==> config.mk <==
export PLATFORM = asap7
export DESIGN_NAME = alu_result_reg
export DESIGN_NICKNAME = d
export VERILOG_FILES = /design/src/rtl/alu_result_reg.sv
export SDC_FILE = /design/constraint.sdc
export NUM_CORES = 1
export LEC_CHECK = 0
export BUFFER_PORTS_ARGS = -buffer_cell BUFx2_ASAP7_75t_R
export CORE_ASPECT_RATIO = 1.1
export CORE_MARGIN = 1
export CORE_UTILIZATION = 44
export CORNER = BC
export CTS_CLUSTER_DIAMETER = 8
export CTS_CLUSTER_SIZE = 8
export DETAILED_ROUTE_END_ITERATION = 6
export PLACE_DENSITY = 0.77
export SYNTH_ARGS = -nofsm -noshare
export SYNTH_HDL_FRONTEND = slang
export SYNTH_SLANG_ARGS = --single-unit
==> constraint.sdc <==
# times in ps, capacitances in fF
create_clock -name clk -period 160 [get_ports clk]
set_clock_uncertainty 5 [all_clocks]
set_input_delay 16 -clock clk [delete_from_list [all_inputs] [get_ports clk]]
set_output_delay 16 -clock clk [all_outputs]
set_load 0.5 [all_outputs]
==> src/rtl/alu_result_reg.sv <==
// Registered result stage behind the 4-bit ALU: load-strobe capture with release filter,
// accumulate feedback, saturating capture count; optional history under ALU_RESULT_HISTORY_EN.
module alu_result_reg #(
    parameter int DATA_W        = 8,
    parameter int SETTLE_CYCLES = 4,
    parameter int CNT_W         = 8
) (
    input  logic              clk,
    input  logic              reset,
    input  logic              load,
    input  logic              clr,
    input  logic [DATA_W-1:0] alu_out,
    input  logic              acc_en,
    input  logic [3:0]        b_in,
    output logic [3:0]        b_sel,
    output logic [DATA_W-1:0] result,
    output logic              result_valid,
    output logic              overflow,
    output logic [CNT_W-1:0]  load_count,
    input  logic [1:0]        hist_idx,
    output logic [DATA_W-1:0] hist_data
);

    localparam int SW = (SETTLE_CYCLES > 1) ? $clog2(SETTLE_CYCLES) : 1;
    localparam logic [SW-1:0] SETTLE_LAST = SW'(SETTLE_CYCLES - 1);

    typedef enum logic [0:0] {
        IDLE     = 1'b0,
        WAIT_REL = 1'b1
    } state_t;

    state_t            r_state;
    state_t            w_state_next;
    logic [SW-1:0]     r_settle;
    logic [SW-1:0]     w_settle_next;
    logic              r_load_q;
    logic              w_edge;
    logic              w_capture;
    logic [DATA_W-1:0] r_result;
    logic              r_valid;
    logic [CNT_W-1:0]  r_count;

    assign w_edge = load & ~r_load_q;

    always_comb begin
        w_state_next  = r_state;
        w_settle_next = r_settle;
        w_capture     = 1'b0;
        if (clr) begin
            w_state_next  = IDLE;
            w_settle_next = '0;
        end else begin
            case (r_state)
                IDLE: begin
                    if (w_edge) begin
                        w_capture     = 1'b1;
                        w_state_next  = WAIT_REL;
                        w_settle_next = '0;
                    end
                end
                WAIT_REL: begin
                    // Re-arm only after SETTLE_CYCLES consecutive low samples of load.
                    if (load) begin
                        w_settle_next = '0;
                    end else if (r_settle == SETTLE_LAST) begin
                        w_state_next  = IDLE;
                        w_settle_next = '0;
                    end else begin
                        w_settle_next = r_settle + 1'b1;
                    end
                end
                default: begin
                    w_state_next  = IDLE;
                    w_settle_next = '0;
                end
            endcase
        end
    end

    always_ff @(posedge clk) begin
        if (reset) begin
            r_state  <= IDLE;
            r_settle <= '0;
            r_load_q <= 1'b1;
            r_result <= '0;
            r_valid  <= 1'b0;
            r_count  <= '0;
        end else begin
            r_state  <= w_state_next;
            r_settle <= w_settle_next;
            r_load_q <= load;
            if (clr) begin
                r_result <= '0;
                r_valid  <= 1'b0;
                r_count  <= '0;
            end else if (w_capture) begin
                r_result <= alu_out;
                r_valid  <= 1'b1;
                if (r_count != {CNT_W{1'b1}}) begin
                    r_count <= r_count + 1'b1;
                end
            end
        end
    end

    assign result       = r_result;
    assign result_valid = r_valid;
    assign load_count   = r_count;
    assign overflow     = |r_result[DATA_W-1:4];
    assign b_sel        = acc_en ? r_result[3:0] : b_in;

`ifdef ALU_RESULT_HISTORY_EN
    logic [DATA_W-1:0] r_hist [4];

    // Entry 0 takes the new capture; older entries shift down. clr leaves history alone.
    generate
        for (genvar gi = 0; gi < 4; gi++) begin : g_hist
            always_ff @(posedge clk) begin
                if (reset) begin
                    r_hist[gi] <= '0;
                end else if (w_capture) begin
                    if (gi == 0) begin
                        r_hist[gi] <= alu_out;
                    end else begin
                        r_hist[gi] <= r_hist[(gi > 0) ? gi - 1 : 0];
                    end
                end
            end
        end
    endgenerate

    assign hist_data = r_hist[hist_idx];
`else
    logic w_unused_hist;
    assign w_unused_hist = ^hist_idx;
    assign hist_data     = '0;
`endif

endmodule
Yosys cells after proc, flatten, opt, wreduce, memory -nomap -nowiden

Index checks and enable logic that the tools add are counted.

Equality and inequality tests: 3
$add $sub $neg: 2
Reduce and logical (&&, ||, !) cells: 3
Mux-type cells: 11
Bitwise logic cells: 3

Operators by type and width:

| cell                                          | number |
|---|---|
| adder 8 x 1 -> 8 bit (second input constant)  | 1 |
| inequality test 8 bit (second input constant) | 1 |
| 2-to-1 mux 2 bit                              | 3 |
| 2-to-1 mux 1 bit                              | 5 |
| 2-to-1 mux 4 bit                              | 1 |
| one-hot mux 2 bit (2 select lines)            | 1 |
| OR reduction 4 bit                            | 1 |
| adder 2 x 1 -> 2 bit (second input constant)  | 1 |
| == test 2 bit (second input constant)         | 1 |
| inequality test 2 bit (second input constant) | 1 |
| NOT 1 bit                                     | 2 |
| one-hot mux 1 bit (2 select lines)            | 1 |
| AND reduction 2 bit                           | 1 |
| OR reduction 2 bit                            | 1 |
| AND 1 bit                                     | 1 |

Register bits: 21
Word-level logic and storage cells: 28

Depth between registers and ports, before layout

Gate-level depths: netlist (run 1).

Word-level depth: 6
Mapped depth: 6
Mapped depth without buffers: 4

Worst setup path after synthesis (run 1)

No wires, ideal clock.

Kind: register to register
Start point: reg r_state
End point: reg r_count[2] (netlist: load_count[2])
Setup time: 15.3 ps
Arrival time: 153.3 ps
Clock period less this slack: 173.6 ps
Data required time: 139.7 ps
Path buffers: 2
Cell stages (with the launch flop): 7
Path slack: -13.6 ps
Path through: DFFHQNx1 > INVx1 > OR3x1 > BUFx2 > BUFx3 > OAI21x1 > AND3x1

Cells in the longest elaborated chain, start to end: 3

RTL lines:

| element                              | RTL line | source |
|---|---|---|
| start: declaration                   | 32       | `state_t r_state;` |
| start signal: assignment             | 89       | `r_state <= w_state_next;` |
| 2-to-1 mux 1 bit                     | 53       | `case (r_state)` |
| 2-to-1 mux 1 bit                     | 49       | `if (clr) begin` |
| AND reduction 2 bit (no source line) | -        |  |
| end signal: assignment               | 100      | `r_count <= r_count + 1'b1;` |
| end: declaration                     | 41       | `logic [CNT_W-1:0] r_count;` |

Every way passes these cells.
A chain may end at the register's enable or synchronous reset.

Worst setup path after layout (run 1)

Start point: reg r_count[1] (netlist: load_count[1])
End point: reg r_count[6] (netlist: load_count[6])

Cells in the longest elaborated chain, start to end: 2
Elaborated cells between the ends (all ways): 3

RTL lines:

| element |
|---|
| branches (longest 2 deep; another with adder 8 x 1 -> 8 bit) |

Several ways; the timed one is not identified.

==> impl_metrics.ini, run 1 <==
[placed_design]
dp_slack_ps = -8.859
hpwl_um = 239.7
io_buffers = 38
gp_congestion = 0.4724
place_area_um2 = 19.73

[run_status]
outcome = finished, violations left
violations = negative hold slack

[clock_network]
cts_tree = done
cts_buffer_depth = 2
cts_buffers = 3
clk_pin_slew_ps = 27
cts_num_sinks = 21
cts.htree.levels = 1
cts_root_buf = BUFx2
clkLatencyLatePin_ps = 34

[timing]
drv_slew = 0
setup_ws_ps = 1.264
finalHoldViolCount = 2
rsz0062_at_grt = true
max-slew-margin-rel_pct = 76.77
timing.final.crit_share_pct = 99.21
max_freq_mhz = 6300
setup_viol = 0
worst_slew_pin_slew_ps = 74.35
period_needed_ps = 158.7
fin_hold_ws_ps = -0.5335

[power_and_ir_drop]
p_leak_uw = 0.01342
switching_share_pct = 23.67
power_uw = 335.2
internal-power_uw = 255.8
pwr-share-seq_pct = 59.9
power_frac_clock_pct = 27.8
power_density_nw_per_um2 = 16080
switching_power_uw = 79.34
p_comb_share_pct = 12.3
peakVddDrop_mv = 10.66

[yosys]
avgSynthCellArea_um2 = 0.1166
yosysTopAreaCell = DFFHQNx1
ys_seq_area_share_pct = 39.47
synth_seq_cells = 21
synth_most_common_cell = INVx1
yosys_warnings = 1
syn-cell-area_um2 = 15.51
synthTopCellsByCount = INVx1 (24), DFFHQNx1 (21), BUFx2 (11), NAND2x1 (11), OA211x2 (9)
synth_top_area_share_pct = 39.47
synth_top_cells_by_area = DFFHQNx1 (39%), INVx1 (6.8%), OA211x2 (6.8%)
synth.distinct_cells = 21
synthArstFlopShare_pct = 0
ys.flop_type = DFFHQNx1
netlist_instances = 133

[detailed_routing]
wl_m2_um = 109
routed.top_layer = M5
antenna_left = 0
dr_wl_m3_um = 139
dr_wl_m4_um = 31
dr.pass1.iters = 2
num_vias = 1272
vias_per_cell = 5.436
drcViolationCount = 0
avgRoutedWirePerCell_um = 1.269
route.final.wire_length_um = 297
drt_iter0_markers = 39

[final_layout]
drive_gt1_share_pct = 46.84
utilization_pct = 62.50
synthToLayoutAreaGrowth_pct = 34.40
multi_input_area_um2 = 7.130
fillCellCount = 202
ff_latch_area_um2 = 6.124
diodes = 0
design_area_um2 = 20.85
fin_nets = 210

[die]
num_rows = 22
coreArea_um2 = 33.36
dieArea_um2 = 63.03
initial_core_util_pct = 46.50
die_h_um = 8.227
ios = 49
fp.dieW_um = 7.661

[critical_path]
crit_fanout = 7
crit_type = reg2reg
crit_path_end_kind = flop
rr_endpoint = load_count[6]$_SDFFE_PP0P_
reg2reg_slack_ps = 1
ff2ff_path_depth = 4
timing.critical_path.required_ps = 193
worstSetupStartpointType = flop
crit_end = load_count[6]$_SDFFE_PP0P_
critPathArrivalTime_ps = 192
crit_start = load_count[1]$_SDFFE_PP0P_
r2r_start = load_count[1]$_SDFFE_PP0P_

[hold_path]
hold_path_startpoint = clr
hold_path.class = in2reg

[global_routing]
first_global_vias = 1238
grt_pass1_wl_um = 511
track_usage_pct = 6.019
grt_max_degree = 18
overflow = 0

[run]
cap_viol_max_count = 0
==> through the flow <==
step	hold WS (ps)	cells	TNS, ps
after detailed placement	29.83	219	-16.56
after CTS	0.1375	233	0
final	-0.5335	234	0
after global routing	0.9738	234	-6.946
after global placement	29.31	219	-5.055
after floorplan	15.55	140	-30.40
==> power by group through the flow <==
stage | clock, uW | combinational, uW | sequential, uW
floorplan | 0 | 23.4 | 209
global placement | 0 | 35.6 | 209
detailed placement | 0 | 36.1 | 209
CTS | 95.6 | 41.5 | 201
global route | 100 | 43.8 | 201
finish | 93.1 | 41.3 | 201
==> cells by family (layout without fill, tap and decap cells) <==
group / after synthesis / after routing / synth area share, %
and+or+nand+nor: 47 / 47 / 27.35
buffers and inverters: 38 / 88 / 14.38
AOI/OAI and AO/OA: 26 / 26 / 18.52
DFF: 21 / 21 / 39.47
other: 1 / 8 / 0.2820
==> how the worst min path moves through the flow <==
stage               slack (ps)                         end  cells after the start
finish                    -0.5   result_valid$_SDFFE_PP0P_                      3
global placement            29         r_load_q$_SDFF_PP1_                      2
detailed placement          30         r_load_q$_SDFF_PP1_                      2
CTS                        0.1   result_valid$_SDFFE_PP0P_                      3
global route                 1  load_count[7]$_SDFFE_PP0P_                      3
floorplan                   16         r_load_q$_SDFF_PP1_                      1
==> routing by layer <==
| layer | vias up | GRT usage [%] |
|---|---|---|
| M7 | - | 0 |
| M6 | 0 | 0 |
| M5 | 0 | 2.332 |
| M4 | 23 | 2.234 |
| M3 | 79 | 11.48 |
| M2 | 638 | 13.40 |
| M1 | 532 | - |
==> worst max-delay path, cell delays in order (launching register included) <==
cell and delay (ps):
DFFHQNx1 42, OR4x1 32, OR4x2 43, OR4x1 27, AND3x2 14
==> placed cells by master, fill, tap and decap left out <==
master    count
BUFx3        11
AND3x2        1
OR3x1         7
DFFHQNx1     21
NOR2x1        5
INVx1        23
AO21x1        4
OA211x2       9
AOI22x1       1
OA21x2        5
INVx2         1
OR4x2         1
AOI21x1       2
AND2x2        4
OR4x1         6
OR2x2         4
BUFx6f        1
OAI21x1       5
AND3x1        7
BUFx2        52
TIELOx1       8
NAND2x1      11
AND4x1        1
==> registers in the layout, summed over array words and instances (netlist names) <==
register	count
r_state	1
r_settle	2
load_count	8
r_load_q	1
result_valid	1
result	8
==> final cells by class <==
cell class              count  share of cell area, %
clock buffers               4                  1.399
inverters                  24                  5.105
multi-input cells          73                  34.20
flip-flops and latches     21                  29.37
well taps                  44                  6.154
tie cells                   8                  1.678
repair buffers             60                  22.10
==> repair_timing <==
action / 4_1_cts / 5_1_grt
setup buffers: 0 / 1
hold buffers: 10 / 0
gates resized for setup: 1 / 0
hold endpoints to repair: 12 / 0
endpoints found under the setup margin: 3 / 3
pin swaps: 1 / 3
No activity file was read; power rests on OpenSTA's default activity.
==> run 2, diff against run 1 <==
Settings changed: REMOVE_ABC_BUFFERS from default to 1, SETUP_SLACK_MARGIN from default to 15.0.
==> run 2 against run 1 <==
Net effect: register-to-register slack gained 3 ps; maximum frequency rose by 2.1%; wire length grew 10%; via count increased by 7.5%; the flow now finishes without violations; core utilization up 8.0 points; combinational power up 22%; power up 2.8%; count of clock-buffer cells in the layout stayed put; largest cell class unchanged; critical path type unchanged; critical path depth stayed put; hold slack better by 6.7 ps; clock power is 0.5% higher; highest routed layer unchanged.
==> impl_metrics.ini, run 2 (synthesis gave the netlist of run 1 again) <==
[global_routing]
overflow = 0
track_usage_pct = 6.480
grt_max_degree = 18
grt_pass1_wl_um = 542
first_global_vias = 1333

[final_layout]
finalNonFillerCells = 259
ff_latch_area_um2 = 6.124
fillCellCount = 170
drive_gt1_share_pct = 55.35
diodes = 0
fin_nets = 235
multi_input_area_um2 = 7.377
final_common_cell = BUFx2
final_cell_mix = BUFx2 (49), BUFx3 (36), INVx1 (23), DFFHQNx1 (21), OA211x2 (9)
synthToLayoutAreaGrowth_pct = 51.51

[clock_network]
cts_num_sinks = 21
cts_buffer_depth = 2
cts_buffers = 3
cts.htree.levels = 1
clkLatencyLatePin_ps = 34
cts_root_buf = BUFx2
clk_pin_slew_ps = 27
cts_tree = done

[hold_path]
hold_path_startpoint = load
holdPathEnd = r_load_q$_SDFF_PP1_
worstHoldPathCells = 3
hold_path.class = in2reg

[timing]
setup_viol = 0
period_needed_ps = 155.5
max_freq_mhz = 6429
max-slew-margin-rel_pct = 76.10
fin_hold_ws_ps = 6.161
drv_slew = 0
finalHoldViolCount = 0
timing.final.crit_share_pct = 97.21
worst_slew_pin_slew_ps = 76.47
fin_setup_tns_ps = 0
rsz0062_at_grt = true

[detailed_routing]
route.final.wire_length_um = 327
wl_m2_um = 112
dr_wl_m4_um = 37
drcViolationCount = 0
antenna_left = 0
avgRoutedWirePerCell_um = 1.263
num_vias = 1367
routed.top_layer = M5
vias_per_cell = 5.278
dr_wl_m3_um = 161
dr.pass1.iters = 4
drt_iter0_markers = 31

[die]
num_rows = 22
die_h_um = 8.227
dieArea_um2 = 63.03
initial_core_util_pct = 46.50
ios = 49
coreArea_um2 = 33.36
fp.dieW_um = 7.661

[power_and_ir_drop]
p_comb_share_pct = 14.6
switching_power_uw = 82.17
pwr-share-seq_pct = 58.2
power_uw = 344.5
switching_share_pct = 23.85
power_frac_clock_pct = 27.2
internal-power_uw = 262.3
peakVddDrop_mv = 7.714
power_density_nw_per_um2 = 14660
p_leak_uw = 0.01747

[critical_path]
crit_type = reg2reg
crit_path_end_kind = flop
worstSetupStartpointType = flop
crit_start = load_count[3]$_SDFFE_PP0P_
rr_endpoint = load_count[6]$_SDFFE_PP0P_
critPathArrivalTime_ps = 180
timing.critical_path.required_ps = 184
r2r_start = load_count[3]$_SDFFE_PP0P_
reg2reg_slack_ps = 4
ff2ff_path_depth = 4
crit_fanout = 7

[placed_design]
gp_congestion = 0.4889
hpwl_um = 235.3
placed_cells = 220
io_buffers = 38

[run]
cap_viol_max_count = 0

[run_status]
outcome = completed
==> run 2: layout make-up <==
type                            count  share of cell area (%)
Sequential cell                    21                   26.05
Clock buffer                        4                   1.241
Inverter                           24                   4.529
Tap cell                           44                   5.459
Multi-Input combinational cell     73                   31.39
Timing Repair Buffer               85                   29.84
Tie cell                            8                   1.489
==> run 2: worst max path at each step <==
stage | to | depth (start not counted)
global route | load_count[6]$_SDFFE_PP0P_ | 4
floorplan | load_count[7]$_SDFFE_PP0P_ | 4
finish | load_count[6]$_SDFFE_PP0P_ | 4
global placement | load_count[6]$_SDFFE_PP0P_ | 4
CTS | load_count[6]$_SDFFE_PP0P_ | 4
detailed placement | load_count[6]$_SDFFE_PP0P_ | 4
==> run 2: power by group through the flow <==
stage          combinational, uW  clock [uW]  sequential [uW]
6_report                    50.4        93.6              201
5_1_grt                     52.8         100              201
4_1_cts                     46.4        95.1              201
3_5_place_dp                36.2           0              209
3_3_place_gp                35.6           0              209
2_1_floorplan               17.1           0              209
==> run 2: layer usage <==
layer,vias to the layer above,track usage (%)
M1,582,-
M2,675,13.43
M3,84,13.11
M4,26,2.300
M5,0,2.732
M6,0,0
M7,-,0
==> run 2: through the flow <==
stage	util [%]	instance area (um2)	setup slack [ps]
2_1_floorplan	-	14.64	-42.60
3_3_place_gp	59.53	19.86	-5.354
3_5_place_dp	59.53	19.86	-6.260
4_1_cts	66.52	22.19	3.616
5_1_grt	70.45	23.50	1.078
6_report	70.45	23.50	4.463
==> run 2: critical path: stages (launching register included) <==
cell and delay [ps]:
DFFHQNx1 42, OR4x1 31, OR4x2 40, OAI21x1 11, AND3x2 21
==> run 2: what timing repair did <==
action	in CTS	in global routing
hold buffers	10	1
endpoints found under the setup margin	21	23
endpoints found under the hold margin	12	2
resized for setup	8	8
gates cloned	2	0
pin swaps	20	20
setup buffers	12	10
==> run 3, diff against run 2 <==
Settings changed: PLACE_DENSITY 0.77 to 0.78.
==> run 3 against run 2 <==
Net effect: maximum frequency decreased by 0.30%; power decreased by 0.58%; wire length decreased by 0.61%; sequential share of layout area increased by 1.3 points; non-clock buffer count decreased by 11; flip-flop and latch count unchanged; register-to-register slack about the same; combinational power decreased by 5.6%; setup slack got worse by 0.47 ps.
==> impl_metrics.ini, run 3 (synthesis gave the netlist of run 1 again) <==
[final_layout]
fin_nets = 224
final_common_cell = BUFx2
design_area_um2 = 22.35
drive_gt1_share_pct = 51.96
synthToLayoutAreaGrowth_pct = 44.08
utilization_pct = 67.00
diodes = 0
final_cell_mix = BUFx2 (48), BUFx3 (27), INVx1 (23), DFFHQNx1 (21)
finalNonFillerCells = 248

[die]
num_rows = 22
ios = 49
fp.dieW_um = 7.661
initial_core_util_pct = 46.50
coreArea_um2 = 33.36
dieArea_um2 = 63.03
die_h_um = 8.227

[critical_path]
path_buf_inv = 0
reg2reg_slack_ps = 4
cp_slowest_cell = DFFHQNx1
cp_common_cell = OR4x1
crit_start = load_count[1]$_SDFFE_PP0P_
crit_fanout = 7
crit_path_end_kind = flop
rr_endpoint = load_count[6]$_SDFFE_PP0P_
timing.critical_path.required_ps = 191
crit_type = reg2reg
slowest_delay_ps = 41
cp_cell_sequence = OR4x1 -> OR4x2 -> OR4x1 -> AND3x2
ff2ff_path_depth = 4
cpLargestDelayFamily = simple AND/OR/NAND/NOR gates
r2r_start = load_count[1]$_SDFFE_PP0P_
worstSetupStartpointType = flop
critPathArrivalTime_ps = 187

[power_and_ir_drop]
power_density_nw_per_um2 = 15320
peakVddDrop_mv = 7.351
switching_power_uw = 82.14
p_comb_share_pct = 13.9
pwr-share-seq_pct = 58.6
internal-power_uw = 260.3
p_leak_uw = 0.01577
power_frac_clock_pct = 27.5
switching_share_pct = 23.98

[detailed_routing]
dr_wl_m4_um = 39
drt_iter0_markers = 2
dr_wl_m3_um = 159
wl_m2_um = 112
dr.pass1.iters = 2
num_vias = 1295
vias_per_cell = 5.222
drcViolationCount = 0
antenna_left = 0
route.final.wire_length_um = 325
avgRoutedWirePerCell_um = 1.310

[timing]
drv_slew = 0
setup_viol = 0
worst_slew_pin_slew_ps = 76.13
max-slew-margin-rel_pct = 76.21
finalHoldViolCount = 0
period_needed_ps = 156.0
timing.final.crit_share_pct = 97.50
rsz0062_at_grt = true
max_freq_mhz = 6410

[placed_design]
place_area_um2 = 19.95
hpwl_um = 250.5
gp_congestion = 0.4734
io_buffers = 38
placed_cells = 221

[clock_network]
clkLatencyLatePin_ps = 35
clk_pin_slew_ps = 25
cts_buffer_depth = 2
cts_root_buf = BUFx2
cts.htree.levels = 1
cts_num_sinks = 21
cts_buffers = 3
cts_tree = done

[hold_path]
hold_path.class = in2reg
holdPathEnd = load_count[7]$_SDFFE_PP0P_
hold_path_startpoint = clr
worstHoldPathCells = 3

[run]
cap_viol_max_count = 0

[global_routing]
track_usage_pct = 6.208
grt_pass1_wl_um = 514
first_global_vias = 1328
grt_max_degree = 18
overflow = 0

[run_status]
outcome = completed
run 3: timing repair:
item,4_1_cts,5_1_grt
endpoints found under the hold margin,11,0
setup endpoints to repair,20,21
gates cloned,0,2
pin swaps,5,18
hold buffers,10,0
resized for setup,5,7
setup buffers,6,5
run 3: layout make-up:
type                    count  area [um2]
tie cells                   8      0.3499
repair buffers             74       5.978
fillers                   187       11.01
flip-flops and latches     21       6.124
inverters                  24       1.064
clock buffers               4      0.2916
well taps                  44       1.283
multi-input cells          73       7.261
run 3: worst reg2reg max path, delay by kind of cell, from the launching register on:
kind / cells / stage delay, ps
simple gates: 4 / 112
flops: 1 / 41
run 3: how the worst max path moves through the flow:
stage                                            end  cells after the start
final                     load_count[6]$_SDFFE_PP0P_                      4
after global routing      load_count[6]$_SDFFE_PP0P_                      4
after CTS                 load_count[4]$_SDFFE_PP0P_                      4
after detailed placement  load_count[6]$_SDFFE_PP0P_                      4
after global placement    load_count[6]$_SDFFE_PP0P_                      4
after floorplan           load_count[7]$_SDFFE_PP0P_                      4
run 3: routing by layer:
layer / global-route usage, % / vias up / part of all wire, %
M4: 2.694 / 16 / 12
M1: - / 560 / -
M7: 0 / - / 0
M5: 2.199 / 0 / 4.0
M3: 13.26 / 70 / 49
M6: 0 / 0 / 0
M2: 11.96 / 649 / 34
run 3: power groups by stage:
| stage | Sequential, uW | Combinational [uW] | Clock [uW] |
|---|---|---|---|
| floorplan | 209 | 17.1 | 0 |
| global placement | 209 | 36.3 | 0 |
| detailed placement | 209 | 36.8 | 0 |
| CTS | 201 | 45.1 | 94.3 |
| global route | 201 | 50.0 | 99.7 |
| finish | 201 | 47.6 | 94.3 |
run 3: metrics by stage:
step	setup WS, ps	hold WS, ps	power [uW]	TNS, ps
2_1_floorplan	-42.60	15.55	226.2	-497.0
3_3_place_gp	-6.023	29.31	245.1	-9.564
3_5_place_dp	-7.847	29.83	245.7	-16.95
4_1_cts	1.389	1.653	340.0	0
5_1_grt	0.7266	2.019	350.5	0
6_report	3.994	1.850	342.5	0
